**src/rtl/if_fetch_ctrl.sv**
```systemverilog
// Instruction-fetch sequencer: owns the PC, runs a single-outstanding request/ready
// handshake to instruction memory and fills the IF/ID slot through a one-entry skid.
module if_fetch_ctrl #(
    parameter int                ADDR_W   = 32,
    parameter int                DATA_W   = 32,
    parameter logic [ADDR_W-1:0] RESET_PC = 32'h0000_3000
) (
    input  logic              clk,
    input  logic              reset,
    input  logic [1:0]        pc_src,
    input  logic [ADDR_W-1:0] branch_target,
    input  logic [ADDR_W-1:0] jump_target,
    input  logic [ADDR_W-1:0] jr_target,
    input  logic              stall,
    output logic              imem_req,
    output logic [ADDR_W-1:0] imem_addr,
    input  logic              imem_ready,
    input  logic [DATA_W-1:0] imem_rdata,
    output logic              if_valid,
    output logic [ADDR_W-1:0] if_pc,
    output logic [DATA_W-1:0] if_instr,
    output logic [ADDR_W-1:0] if_pc_plus4
);

    typedef enum logic [1:0] {
        IDLE  = 2'd0,
        FETCH = 2'd1,
        HOLD  = 2'd2,
        DRAIN = 2'd3
    } state_t;

    localparam logic [ADDR_W-1:0] PC_INC = ADDR_W'(3'd4);

    state_t            state_r;
    logic [ADDR_W-1:0] pc_r;
    logic [ADDR_W-1:0] drain_addr_r;
    logic [ADDR_W-1:0] skid_pc_r;
    logic [DATA_W-1:0] skid_instr_r;

    logic              redir_s;
    logic              cons_s;
    logic [ADDR_W-1:0] target_s;
    logic [ADDR_W-1:0] pc_next_s;

    assign redir_s     = (pc_src != 2'b00);
    assign cons_s      = if_valid & ~stall;
    assign pc_next_s   = pc_r + PC_INC;
    assign if_pc_plus4 = if_pc + PC_INC;

    // Redirect target selection
    always_comb begin
        target_s = pc_r;
        case (pc_src)
            2'b01:   target_s = branch_target;
            2'b10:   target_s = jump_target;
            2'b11:   target_s = jr_target;
            default: target_s = pc_r;
        endcase
    end

    // Fetch FSM with registered request/address and IF/ID slot
    always_ff @(posedge clk or negedge reset) begin
        if (!reset) begin
            state_r      <= IDLE;
            pc_r         <= RESET_PC;
            drain_addr_r <= {ADDR_W{1'b0}};
            skid_pc_r    <= {ADDR_W{1'b0}};
            skid_instr_r <= {DATA_W{1'b0}};
            imem_req     <= 1'b0;
            imem_addr    <= {ADDR_W{1'b0}};
            if_valid     <= 1'b0;
            if_pc        <= {ADDR_W{1'b0}};
            if_instr     <= {DATA_W{1'b0}};
        end else if (redir_s) begin
            // Redirect beats stall and any same-cycle response
            pc_r         <= target_s;
            if_valid     <= 1'b0;
            skid_pc_r    <= {ADDR_W{1'b0}};
            skid_instr_r <= {DATA_W{1'b0}};
            case (state_r)
                FETCH: begin
                    if (imem_ready) begin
                        state_r   <= FETCH;
                        imem_req  <= 1'b1;
                        imem_addr <= target_s;
                    end else begin
                        state_r      <= DRAIN;
                        drain_addr_r <= pc_r;
                        imem_req     <= 1'b1;
                        imem_addr    <= pc_r;
                    end
                end
                DRAIN: begin
                    // A completing drain needs no further wait; otherwise keep draining
                    if (imem_ready) begin
                        state_r   <= FETCH;
                        imem_req  <= 1'b1;
                        imem_addr <= target_s;
                    end else begin
                        state_r   <= DRAIN;
                        imem_req  <= 1'b1;
                        imem_addr <= drain_addr_r;
                    end
                end
                default: begin
                    state_r   <= FETCH;
                    imem_req  <= 1'b1;
                    imem_addr <= target_s;
                end
            endcase
        end else begin
            if (cons_s) begin
                if_valid <= 1'b0;
            end else begin
                if_valid <= if_valid;
            end
            case (state_r)
                IDLE: begin
                    state_r   <= FETCH;
                    imem_req  <= 1'b1;
                    imem_addr <= pc_r;
                end
                FETCH: begin
                    if (imem_ready && (!if_valid || cons_s)) begin
                        if_valid  <= 1'b1;
                        if_pc     <= pc_r;
                        if_instr  <= imem_rdata;
                        pc_r      <= pc_next_s;
                        imem_req  <= 1'b1;
                        imem_addr <= pc_next_s;
                    end else if (imem_ready) begin
                        skid_pc_r    <= pc_r;
                        skid_instr_r <= imem_rdata;
                        pc_r         <= pc_next_s;
                        state_r      <= HOLD;
                        imem_req     <= 1'b0;
                    end else begin
                        imem_req  <= 1'b1;
                        imem_addr <= pc_r;
                    end
                end
                HOLD: begin
                    if (cons_s) begin
                        if_valid     <= 1'b1;
                        if_pc        <= skid_pc_r;
                        if_instr     <= skid_instr_r;
                        skid_pc_r    <= {ADDR_W{1'b0}};
                        skid_instr_r <= {DATA_W{1'b0}};
                        state_r      <= FETCH;
                        imem_req     <= 1'b1;
                        imem_addr    <= pc_r;
                    end else begin
                        imem_req <= 1'b0;
                    end
                end
                DRAIN: begin
                    if (imem_ready) begin
                        state_r   <= FETCH;
                        imem_req  <= 1'b1;
                        imem_addr <= pc_r;
                    end else begin
                        imem_req  <= 1'b1;
                        imem_addr <= drain_addr_r;
                    end
                end
                default: begin
                    state_r  <= IDLE;
                    imem_req <= 1'b0;
                end
            endcase
        end
    end

endmodule

```
**config.mk**
```make
export PLATFORM = ihp-sg13g2
export DESIGN_NAME = if_fetch_ctrl
export DESIGN_NICKNAME = d
export VERILOG_FILES = /design/src/rtl/if_fetch_ctrl.sv
export SDC_FILE = /design/constraint.sdc
export NUM_CORES = 1
export LEC_CHECK = 0
export ABC_CLOCK_PERIOD_IN_PS = 2750
export BUFFER_PORTS_ARGS = -buffer_cell sg13g2_buf_2
export CORE_ASPECT_RATIO = 0.5
export CORE_MARGIN = 20
export CORE_UTILIZATION = 42
export CTS_CLUSTER_DIAMETER = 150
export DETAILED_ROUTE_END_ITERATION = 10
export PLACE_DENSITY = 0.69
export SYNTH_ARGS = -nofsm -noshare
export SYNTH_HDL_FRONTEND = slang
export SYNTH_SLANG_ARGS = --single-unit
```
**constraint.sdc**
```tcl
create_clock -name clk -period 2.75 [get_ports clk]
set_input_delay 0.55 -clock clk [delete_from_list [all_inputs] [get_ports clk]]
set_output_delay 0.55 -clock clk [all_outputs]
set_load 0.01 [all_outputs]
```
; ---- Yosys cells after proc, flatten, opt, wreduce, memory -nomap -nowiden
; Cells that the tools add are included.
[word_totals]
rom_bits = 0
mem_count = 0
elab_cells = 93
mem_bits_rw = 0
output_inout_bits = 130
regBits = 228
latch_bits = 0
input_bits = 134
[op_classes]
bitwise_logic = 4
mul = 0
magnitude_cmp = 0
n_div = 0
shift = 0
muxes = 47
add_sub_neg = 2
n_reduce_logical = 17
n_eq_ne = 13
[ops]
columns = cell, count
row1 = $mux W32, 22
row2 = $pmux W32 S2, 5
row3 = $pmux W32 S4, 1
row4 = $pmux W32 S3, 1
row5 = $add A32 B3 Y32 const B, 2
row6 = $mux W2, 7
row7 = $ne A3 B3 Y1 const B, 4
row8 = $reduce_and A4 Y1, 3
row9 = $eq A2 B2 Y1 const B, 4
row10 = $mux W1, 8
row11 = $pmux W2 S4, 1
row12 = $reduce_bool A2 Y1, 3
row13 = $reduce_bool A3 Y1, 2
row14 = $eq A2 B1 Y1 const B, 2
row15 = $ne A2 B2 Y1 const B, 2
row16 = $ne A4 B4 Y1 const B, 1
row17 = $reduce_and A2 Y1, 2
row18 = $reduce_or A2 Y1, 2
row19 = $not A1 Y1, 3
row20 = $pmux W1 S3, 1
row21 = $reduce_and A3 Y1, 1
row22 = $logic_not A2 Y1, 1
row23 = $pmux W1 S2, 1
row24 = $and A1 B1 Y1, 1
row25 = other kinds (3), 3

; ---- Depth between registers and ports, before layout
; Gate-level depths: netlist of run 1.
[logic_depth]
ltp_word = 7
mapped_depth = 10
ltp_nobuf = 6

; ---- Worst setup path after synthesis of run 1
; No wires, ideal clock.
[synth_timing]
path_kind = flip-flop to output port
from = reg if_pc[3]
to = out if_pc_plus4[30]
setup_slack_ns = 1.017
path_buffers = 2
required_ns = 2.200
path_stages_with_launch = 8
arrival_time_ns = 1.183
cell_sequence = dfrbpq_1 > buf_8 > and4_1 > buf_2 > nand4_1 > nor4_2 > nand4_1 > xnor2_1
[synth_between]
elab_chain_cells = 1
[synth_rtl]
columns = item, line
row1 = "start, declared", 20  ; output logic [ADDR_W-1:0] if_pc,
row2 = "start signal, assigned", 72  ; if_pc <= {ADDR_W{1'b0}};
row3 = "start signal, assigned", 126  ; if_pc <= pc_r;
row4 = "start signal, assigned", 145  ; if_pc <= skid_pc_r;
row5 = $add A32 B3 Y32, 48  ; assign if_pc_plus4 = if_pc + PC_INC;
row6 = "end, declared", 22  ; output logic [ADDR_W-1:0] if_pc_plus4
; Every way passes these cells.

; ---- Worst setup path in the final report of run 1
[layout_timing]
from = reg if_pc[4]
to = out if_pc_plus4[21]
; The elaborated chain is that of the path after synthesis.

==> results of run 1 <==
==> cell usage in the layout (no fill, tap or decap), types with 29 or more instances in the layout <==
cell type,synthesis,final
buf_2,42,274
dfrbpq_1,228,228
mux2_1,189,189
buf_1,71,180
o21ai_1,100,100
nor2_1,95,95
a21oi_1,86,86
a22oi_1,85,85
nand2_1,75,75
inv_1,68,68
and2_1,66,66
buf_16,0,41
nor3_1,38,38
nand4_1,29,29
nand3_1,29,29
==> worst register-to-register path, stage by stage (launching register included) <==
cell,delay (ns)
dfrbpq_1,0.31
nand4_1,0.42
nor3_2,0.34
buf_1,0.23
nand4_1,0.23
a221oi_1,0.23
a22oi_1,0.09
==> cells in the mapped netlist, types with 5 or more instances <==
| library cell | instances |
|---|---|
| inv_1 | 68 |
| o21ai_1 | 100 |
| xor2_1 | 7 |
| a22oi_1 | 85 |
| buf_2 | 42 |
| xnor2_1 | 24 |
| dfrbpq_1 | 228 |
| and2_1 | 66 |
| nor4_1 | 21 |
| nand2_1 | 75 |
| a21o_1 | 15 |
| nor3_1 | 38 |
| and4_1 | 20 |
| nor2_1 | 95 |
| a21oi_1 | 86 |
| nor2b_1 | 11 |
| mux2_1 | 189 |
| buf_1 | 71 |
| and3_1 | 5 |
| a221oi_1 | 17 |
| nand4_1 | 29 |
| nand3_1 | 29 |
| buf_8 | 14 |
| nand2b_1 | 11 |
| buf_4 | 11 |
==> cell families after synthesis <==
logic type,count (synthesis),share of synthesized area
AND/OR/NAND/NOR,418,0.1603
AO/OA/AOI/OAI,303,0.1283
flip-flops,228,0.4705
buffers and inverters,207,0.07429
multiplexers,191,0.1477
XOR/XNOR,31,0.01895
==> through the flow <==
stage	hold WS [ns]	utilization
2_1_floorplan	0.2616	-
3_3_place_gp	0.2725	0.4796
3_5_place_dp	0.2780	0.4796
4_1_cts	0.2875	0.5139
5_1_grt	0.2950	0.5139
6_report	0.2833	0.5139
==> metal layers <==
metal | vias up | GRT usage
Metal5 | - | 0
Metal4 | 6 | 0.001165
Metal3 | 342 | 0.1408
Metal2 | 5302 | 0.2320
Metal1 | 5768 | -
==> power by group <==
group | switching, mW | internal, mW
Clock | 1.06 | 2.17
Sequential | 0.288 | 5.18
Combinational | 0.783 | 0.714
==> area by class of cell <==
class | instances | area share
clock buffers | 41 | 0.06627
clock inverters | 1 | 0.0003879
inverters | 69 | 0.01345
multi-input cells | 943 | 0.3852
flip-flops and latches | 228 | 0.3980
repair buffers | 457 | 0.1367
==> flip-flops by register name, summed over array words and instances (netlist names) <==
register      cells
drain_addr_r     32
if_pc            32
if_instr         32
imem_addr        32
skid_instr_r     32
imem_req          1
state_r           2
if_valid          1
pc_r             32
skid_pc_r        32
==> worst paths after layout <==
check	endpoint	depth (start not counted)	slack (ns)
min in group asynchronous	pc_r[5]	2	0.71
max reg2reg	imem_addr[30]	6	0.77
max	if_pc_plus4[21]	6	0.33
min	imem_addr[0]	2	0.28
max in group asynchronous	skid_instr_r[19]	4	1.34
min reg2reg	imem_addr[0]	2	0.28
==> flow_summary.json, run 1 <==
{
  "clk_latency_ns": 0.26,
  "fin_ws_ns": 0.3312,
  "final_net_count": 1871,
  "rows": 43,
  "root_buffer": "buf_16",
  "irDropWorstVdd_mv": 5.562,
  "slew_violations": 0,
  "seq_area_frac_synth": 0.4705,
  "avgSynthCellArea_sq_um": 17.23,
  "hold_violations": 0,
  "dpl.hpwl_mm": 44.97,
  "final_layout_size_suffix_gt1_frac": 0.1926,
  "place_congestion": 0.4859,
  "wl_metal2_mm": 30.80,
  "via_per_inst": 6.566,
  "regArea_sq_um": 11170,
  "netlist_top_cells_area": "dfrbpq_1 (47%), mux2_1 (14%), a22oi_1 (3.9%)",
  "cp-end-kind": "output pin",
  "drt_first_pass_iters": 5,
  "max_freq_mhz": 413.4,
  "yosysWarnings": 1,
  "numCtsBuffers": 38,
  "antenna_found_initial": 0,
  "power_mw": 10.20,
  "crit_path_start": "if_pc[4]",
  "hold_path_class": "flip-flop to flip-flop",
  "path_delay_family": "simple AND/OR/NAND/NOR gates",
  "cts-htree-levels": 3,
  "dr_wl_metal3_mm": 23.48,
  "cts.clk_slew.worst_paths_ns": 0.02,
  "wl_metal4_mm": 2.056,
  "routedWlPerCell_um": 32.42,
  "grt_util_all_layers": 0.09071,
  "cts_sinks": 228,
  "die-area_sq_um": 78310,
  "area_growth_syn_to_layout_pct": 18.19,
  "tightest_slew_ns": 0.4166,
  "p_leak_nw": 1828,
  "dieWidth_um": 376.3,
  "skew_ns": 0.007944,
  "multiInputGateArea_sq_um": 10810,
  "ctsHoldBuffers": 0,
  "max_cap_violations": 0,
  "status": "finished, final reports clean",
  "clk_path_buf_depth": 3,
  "postLayoutCellArea_sq_um": 28060,
  "r2r_start": "pc_r[2]",
  "drtIter0Drc": 634,
  "initial_core_util": 0.4348,
  "diodes": 0,
  "coreArea_sq_um": 54610,
  "critical_path_class": "flip-flop to output pin",
  "cp.arrival_ns": 1.87,
  "vias": 11420,
  "path_cells": "nand4_1 > nor3_2 > nand2b_1 > nor3_1 > xor2_1 > buf_2",
  "cp.required_ns": 2.20,
  "crit_path_max_incr_delay_ns": 0.33,
  "netlist_area_sq_um": 23740,
  "min_from": "imem_addr[0]",
  "highest_layer": "Metal5",
  "synth_cell_type_count": 35,
  "fin_cells": 1739,
  "cts_tree": "done",
  "grt_pass1_vias": 11570,
  "post-route-min-period_ns": 2.419,
  "power_density_nw_per_um2": 363.4,
  "dieHeight_um": 208.1,
  "drc_errors": 0,
  "grt_start_max_net_pins": 9,
  "cts_resized": 0,
  "worstPathMaxFanout": 8,
  "gr-total-overflow": 0,
  "ys.flop_type": "dfrbpq_1",
  "setup_viol": 0,
  "tap_cells": 0,
  "wirelength_mm": 56.38,
  "pre_cts_ws_ns": 0.5941,
  "finalCritPeriodShare": 0.8796,
  "path_buf_inv": 1,
  "fill_cells": 3103,
  "synth_nets": 1512,
  "ys_seq_elements": 228,
  "synth_top_area_frac": 0.4705,
  "place_area_sq_um": 26190,
  "drv_fanout": 0,
  "syn_inst": 1378,
  "critPathSlowestCell": "nor3_2",
  "io_pins": 264,
  "crit_path_start_kind": "flip-flop",
  "yosys.area.top_type": "dfrbpq_1",
  "detail-route-antenna-nets": 0,
  "cts_setup_buffers": 0,
  "maxSlewHeadroom": 0.8339,
  "setup_tns_ns": 0,
  "io_buffers": 263,
  "rsz0062_at_grt": "no",
  "grt_pass1_wl_mm": 83.79,
  "placedCellCount": 1697
}
Power figures use the tool's default switching activity.
==> run 2: changes to the inputs <==
--- a/config.mk
+++ b/config.mk
@@ -9,10 +9,11 @@
 export BUFFER_PORTS_ARGS = -buffer_cell sg13g2_buf_2
 export CORE_ASPECT_RATIO = 0.5
 export CORE_MARGIN = 20
-export CORE_UTILIZATION = 42
+export CORE_UTILIZATION = 50
 export CTS_CLUSTER_DIAMETER = 150
 export DETAILED_ROUTE_END_ITERATION = 10
-export PLACE_DENSITY = 0.69
+export HOLD_SLACK_MARGIN = 0.12
+export PLACE_DENSITY = 0.79
 export SYNTH_ARGS = -nofsm -noshare
 export SYNTH_HDL_FRONTEND = slang
 export SYNTH_SLANG_ARGS = --single-unit
==> run 2 against run 1 <==
Cell area barely moved; flip-flop and latch count did not move; register-to-register slack improved by 0.05 ns; power fell by 0.12%; worst setup slack improved by 0.039 ns; global-route usage rose by 1.4 points; sequential share of layout area barely moved; via count rose by 1.5%; maximum frequency rose by 1.6%; worst hold slack got worse by 0.0013 ns; routed wire length fell by 0.70%; clock skew fell by 0.0030 ns; critical path type unchanged; critical endpoint is now if_pc_plus4[30]; highest routed layer unchanged.
==> flow_summary.json, run 2 (synthesis gave the netlist of run 1 again) <==
{
  "setup_tns_ns": 0,
  "die-area_sq_um": 67580,
  "wl_metal2_mm": 29.02,
  "final_cell_mix": "buf_2 (274), dfrbpq_1 (228), mux2_1 (189), buf_1 (170), o21ai_1 (100)",
  "detail-route-antenna-nets": 0,
  "clk_path_buf_depth": 3,
  "wirelength_mm": 55.99,
  "status": "finished, final reports clean",
  "postLayoutCellArea_sq_um": 28090,
  "pre_cts_ws_ns": 0.5524,
  "diodes": 0,
  "crit_path_start_kind": "flip-flop",
  "hold_violations": 0,
  "cts.clk_slew.worst_paths_ns": 0.02,
  "power_mw": 10.19,
  "drc_errors": 0,
  "area_growth_syn_to_layout_pct": 18.30,
  "dr_wl_metal3_mm": 24.53,
  "tap_cells": 0,
  "cts_setup_buffers": 0,
  "root_buffer": "buf_16",
  "via_per_inst": 6.693,
  "grt_util_all_layers": 0.1049,
  "coreArea_sq_um": 46520,
  "drv_fanout": 0,
  "power_density_nw_per_um2": 362.6,
  "setup_viol": 0,
  "dieWidth_um": 348.2,
  "max_freq_mhz": 420.2,
  "rsz0062_at_grt": "no",
  "final_layout_size_suffix_gt1_frac": 0.1952,
  "drtIter0Drc": 787,
  "cts_tree": "done",
  "io_pins": 264,
  "vias": 11590,
  "initial_core_util": 0.5104,
  "whs_ns": 0.2820,
  "final_common_cell": "buf_2",
  "cts_resized": 0,
  "grt_start_max_net_pins": 9,
  "clk_latency_ns": 0.25,
  "worstPathMaxFanout": 7,
  "slew_violations": 0,
  "cts-htree-levels": 3,
  "antenna_found_initial": 0,
  "place_congestion": 0.5427,
  "drt_first_pass_iters": 5,
  "cts_sinks": 228,
  "placedCellCount": 1690,
  "cp.arrival_ns": 1.83,
  "dpl.hpwl_mm": 44.13,
  "place_area_sq_um": 26220,
  "finalCritPeriodShare": 0.8654,
  "rows": 40,
  "irDropWorstVdd_mv": 10.62,
  "p_leak_nw": 1347,
  "tightest_slew_ns": 0.5540,
  "max_cap_violations": 0,
  "wl_metal4_mm": 2.306,
  "critical_path_class": "flip-flop to output pin",
  "final_net_count": 1864,
  "grt_pass1_vias": 11450,
  "hold_path_class": "flip-flop to flip-flop",
  "finish.utilization": 0.6038,
  "routedWlPerCell_um": 32.33,
  "numCtsBuffers": 38,
  "post-route-min-period_ns": 2.380,
  "maxSlewHeadroom": 0.7791,
  "dieHeight_um": 194.1,
  "cp.required_ns": 2.20,
  "fin_cells": 1732,
  "grt_pass1_wl_mm": 83.78,
  "cp-end-kind": "output pin",
  "skew_ns": 0.004933,
  "io_buffers": 263,
  "fin_ws_ns": 0.3702,
  "ctsHoldBuffers": 0,
  "gr-total-overflow": 0
}
==> run 2: changes by cell type in the layout (fill, tap and decap cells not counted), sizes merged <==
cell / previous run / this run
buf: 498 / 491
==> run 2: path summary, 6_finish.rpt <==
| check | start | endpoint | slack [ns] | depth (start not counted) |
|---|---|---|---|---|
| worst max-delay path | if_pc[4] | if_pc_plus4[30] | 0.37 | 6 |
| worst min-delay path | imem_addr[0] | imem_addr[0] | 0.28 | 2 |
| worst max register to register | state_r[1] | imem_addr[11] | 0.82 | 8 |
| worst min register to register | imem_addr[0] | imem_addr[0] | 0.28 | 2 |
| max in group asynchronous | reset | imem_addr[11] | 1.35 | 4 |
| min in group asynchronous | reset | if_instr[22] | 0.74 | 2 |
==> run 2: area by class of cell <==
class | count | area (sq um)
fill | 2370 | 18430
sequential | 228 | 11170
multi-input combinational | 943 | 10810
timing repair buffer | 450 | 3861
clock buffer | 41 | 1860
inverter | 69 | 377.4
clock inverter | 1 | 10.89
==> run 2: power breakdown <==
group          internal, mW  switching (mW)  total, mW
Clock                  2.17            1.05       3.22
Combinational         0.714           0.776       1.49
Sequential             5.18           0.292       5.47
Total                  8.07            2.12       10.2
==> run 2: critical path: stages, from the launching register on <==
cell and delay [ns]:
dfrbpq_1 0.25, and4_1 0.24, nand4_1 0.28, nor4_2 0.36, nand4_1 0.21, xnor2_1 0.13, buf_2 0.10
==> run 2: layer usage <==
metal | global-route usage | part of all wire
Metal2 | 0.2624 | 0.52
Metal3 | 0.1675 | 0.44
Metal4 | 0.0005194 | 0.041
Metal5 | 0.0005516 | 0.0024
==> run 3: changes to the inputs <==
--- a/config.mk
+++ b/config.mk
@@ -9,11 +9,11 @@
 export BUFFER_PORTS_ARGS = -buffer_cell sg13g2_buf_2
 export CORE_ASPECT_RATIO = 0.5
 export CORE_MARGIN = 20
-export CORE_UTILIZATION = 50
+export CORE_UTILIZATION = 60
 export CTS_CLUSTER_DIAMETER = 150
 export DETAILED_ROUTE_END_ITERATION = 10
 export HOLD_SLACK_MARGIN = 0.12
-export PLACE_DENSITY = 0.79
+export PLACE_DENSITY = 0.92
 export SYNTH_ARGS = -nofsm -noshare
 export SYNTH_HDL_FRONTEND = slang
 export SYNTH_SLANG_ARGS = --single-unit
==> run 3 against run 2 <==
Via count is 9.7% higher; largest cell class unchanged; register-to-register slack worse by 0.02 ns; clock power hardly changed; worst hold slack better by 0.0061 ns; worst setup slack worse by 0.023 ns; cell area is 0.37% lower; global-route usage is 2.8 points higher; largest power group unchanged; count of clock-buffer cells in the layout stayed put; power is 0.88% higher; first-iteration DRC count is 55% higher.
==> flow_summary.json, run 3 (synthesis gave the netlist of run 1 again) <==
{
  "drc_errors": 0,
  "power_density_nw_per_um2": 367.2,
  "vias": 12720,
  "crit_top_cell": "nand4_1",
  "path_cells": "and4_1 > nand4_1 > nor4_2 > nand4_1 > xnor2_1 > buf_2",
  "cp.required_ns": 2.20,
  "wl_metal2_mm": 30.50,
  "clk_path_buf_depth": 3,
  "detail-route-antenna-nets": 0,
  "tightest_slew_ns": 0.5222,
  "ctsHoldBuffers": 0,
  "fill_cells": 1522,
  "drtIter0Drc": 1216,
  "status": "finished, final reports clean",
  "area_growth_syn_to_layout_pct": 17.86,
  "place_congestion": 0.5748,
  "setup_viol": 0,
  "max_freq_mhz": 416.1,
  "grt-busiest-layer": "Metal2",
  "maxSlewHeadroom": 0.7918,
  "die-area_sq_um": 58050,
  "root_buffer": "buf_16",
  "drv_fanout": 0,
  "cts.clk_slew.worst_paths_ns": 0.02,
  "hold_violations": 0,
  "metal3_usage": 0.1881,
  "skew_ns": 0.007743,
  "cts_sinks": 228,
  "crit_path_max_incr_delay_ns": 0.37,
  "coreArea_sq_um": 38210,
  "grt_util_all_layers": 0.1331,
  "max_cap_violations": 0,
  "worstPathMaxFanout": 7,
  "wl_metal4_mm": 6.174,
  "final_net_count": 1864,
  "cts_setup_buffers": 0,
  "grtUsagemetal4": 0.01204,
  "setup_tns_ns": 0,
  "rsz0062_at_grt": "no",
  "gr-usage-metal2": 0.3491,
  "clk_latency_ns": 0.25,
  "numCtsBuffers": 38,
  "finish.utilization": 0.7323,
  "final_cell_mix": "buf_2 (270), dfrbpq_1 (228), mux2_1 (189), buf_1 (180), o21ai_1 (100)",
  "hold_path_class": "flip-flop to flip-flop",
  "whs_ns": 0.2880,
  "cts_resized": 0,
  "path_buf_inv": 1,
  "initial_core_util": 0.6214,
  "p_leak_nw": 870.7,
  "via_per_inst": 7.342,
  "tap_cells": 0,
  "final_common_cell": "buf_2",
  "crit_path_start_kind": "flip-flop",
  "drt_first_pass_iters": 4,
  "wirelength_mm": 61.32,
  "diodes": 0,
  "cp.arrival_ns": 1.85,
  "rows": 36,
  "path_delay_family": "simple AND/OR/NAND/NOR gates",
  "dieWidth_um": 321.3,
  "cts_tree": "done",
  "grt_start_max_net_pins": 9,
  "io_buffers": 263,
  "grt_pass1_vias": 12200,
  "critical_path_class": "flip-flop to output pin",
  "cts-htree-levels": 3,
  "slew_violations": 0,
  "final_layout_size_suffix_gt1_frac": 0.1894,
  "grt_pass1_wl_mm": 92.20,
  "dieHeight_um": 180.7,
  "routedWlPerCell_um": 35.40,
  "irDropWorstVdd_mv": 4.027,
  "cp-end-kind": "output pin",
  "antenna_found_initial": 0,
  "io_pins": 264,
  "dpl.hpwl_mm": 46.83,
  "gr-total-overflow": 0,
  "finalCritPeriodShare": 0.8738,
  "post-route-min-period_ns": 2.403,
  "dr_wl_metal3_mm": 24.16,
  "critPathSlowestCell": "nor4_2"
}
run 3: cell count changes in the layout (fill, tap and decap cells not counted):
| cell | delta |
|---|---|
| buf_2 | -4 |
| buf_1 | +10 |
| buf_8 | -6 |
run 3: cell type report:
cell class	instances	area [sq um]	area share
flip-flops and latches	228	11170	0.3991
inverters	69	377.4	0.01349
multi-input cells	943	10810	0.3863
clock buffers	41	1860	0.06646
repair buffers	450	3756	0.1342
clock inverters	1	10.89	0.0003890
run 3: layer usage:
metal / share of wire / up-vias
Metal2: 0.50 / 5890
Metal4: 0.10 / 66
Metal5: 0.0077 / -
Metal1: - / 5750
Metal3: 0.39 / 1011
run 3: worst reg2reg max path, stage delays in order (launching register included):
cell	delay, ns
dfrbpq_1	0.20
buf_1	0.20
nand3_1	0.36
nor4_2	0.44
buf_1	0.25
nand2_1	0.14
o21ai_1	0.14
a22oi_1	0.08
run 3: stage by stage:
step	instances	area [sq um]	total power, mW	setup slack (ns)
floorplan	1378	23740	6.276	1.017
finish	1732	27980	10.28	0.3470
CTS	1732	27980	10.25	0.3788
global placement	1690	26110	6.924	0.6032
detailed placement	1690	26110	7.016	0.5465
global route	1732	27980	10.54	0.2414
run 3: final timing paths:
kind	from	end	slack, ns	cells past startpoint
hold reg to reg	drain_addr_r[18]	drain_addr_r[18]	0.29	2
setup reg to reg	pc_r[4]	pc_r[19]	0.80	7
max in group asynchronous	reset	drain_addr_r[5]	1.35	5
setup / recovery	if_pc[3]	if_pc_plus4[30]	0.35	6
hold / removal	drain_addr_r[18]	drain_addr_r[18]	0.29	2
min in group asynchronous	reset	if_instr[26]	0.56	1
run 3: report_power, final:
part	switching, mW	internal (mW)
logic	0.836	0.710
clock network	1.07	2.17
registers	0.306	5.18
total	2.21	8.06
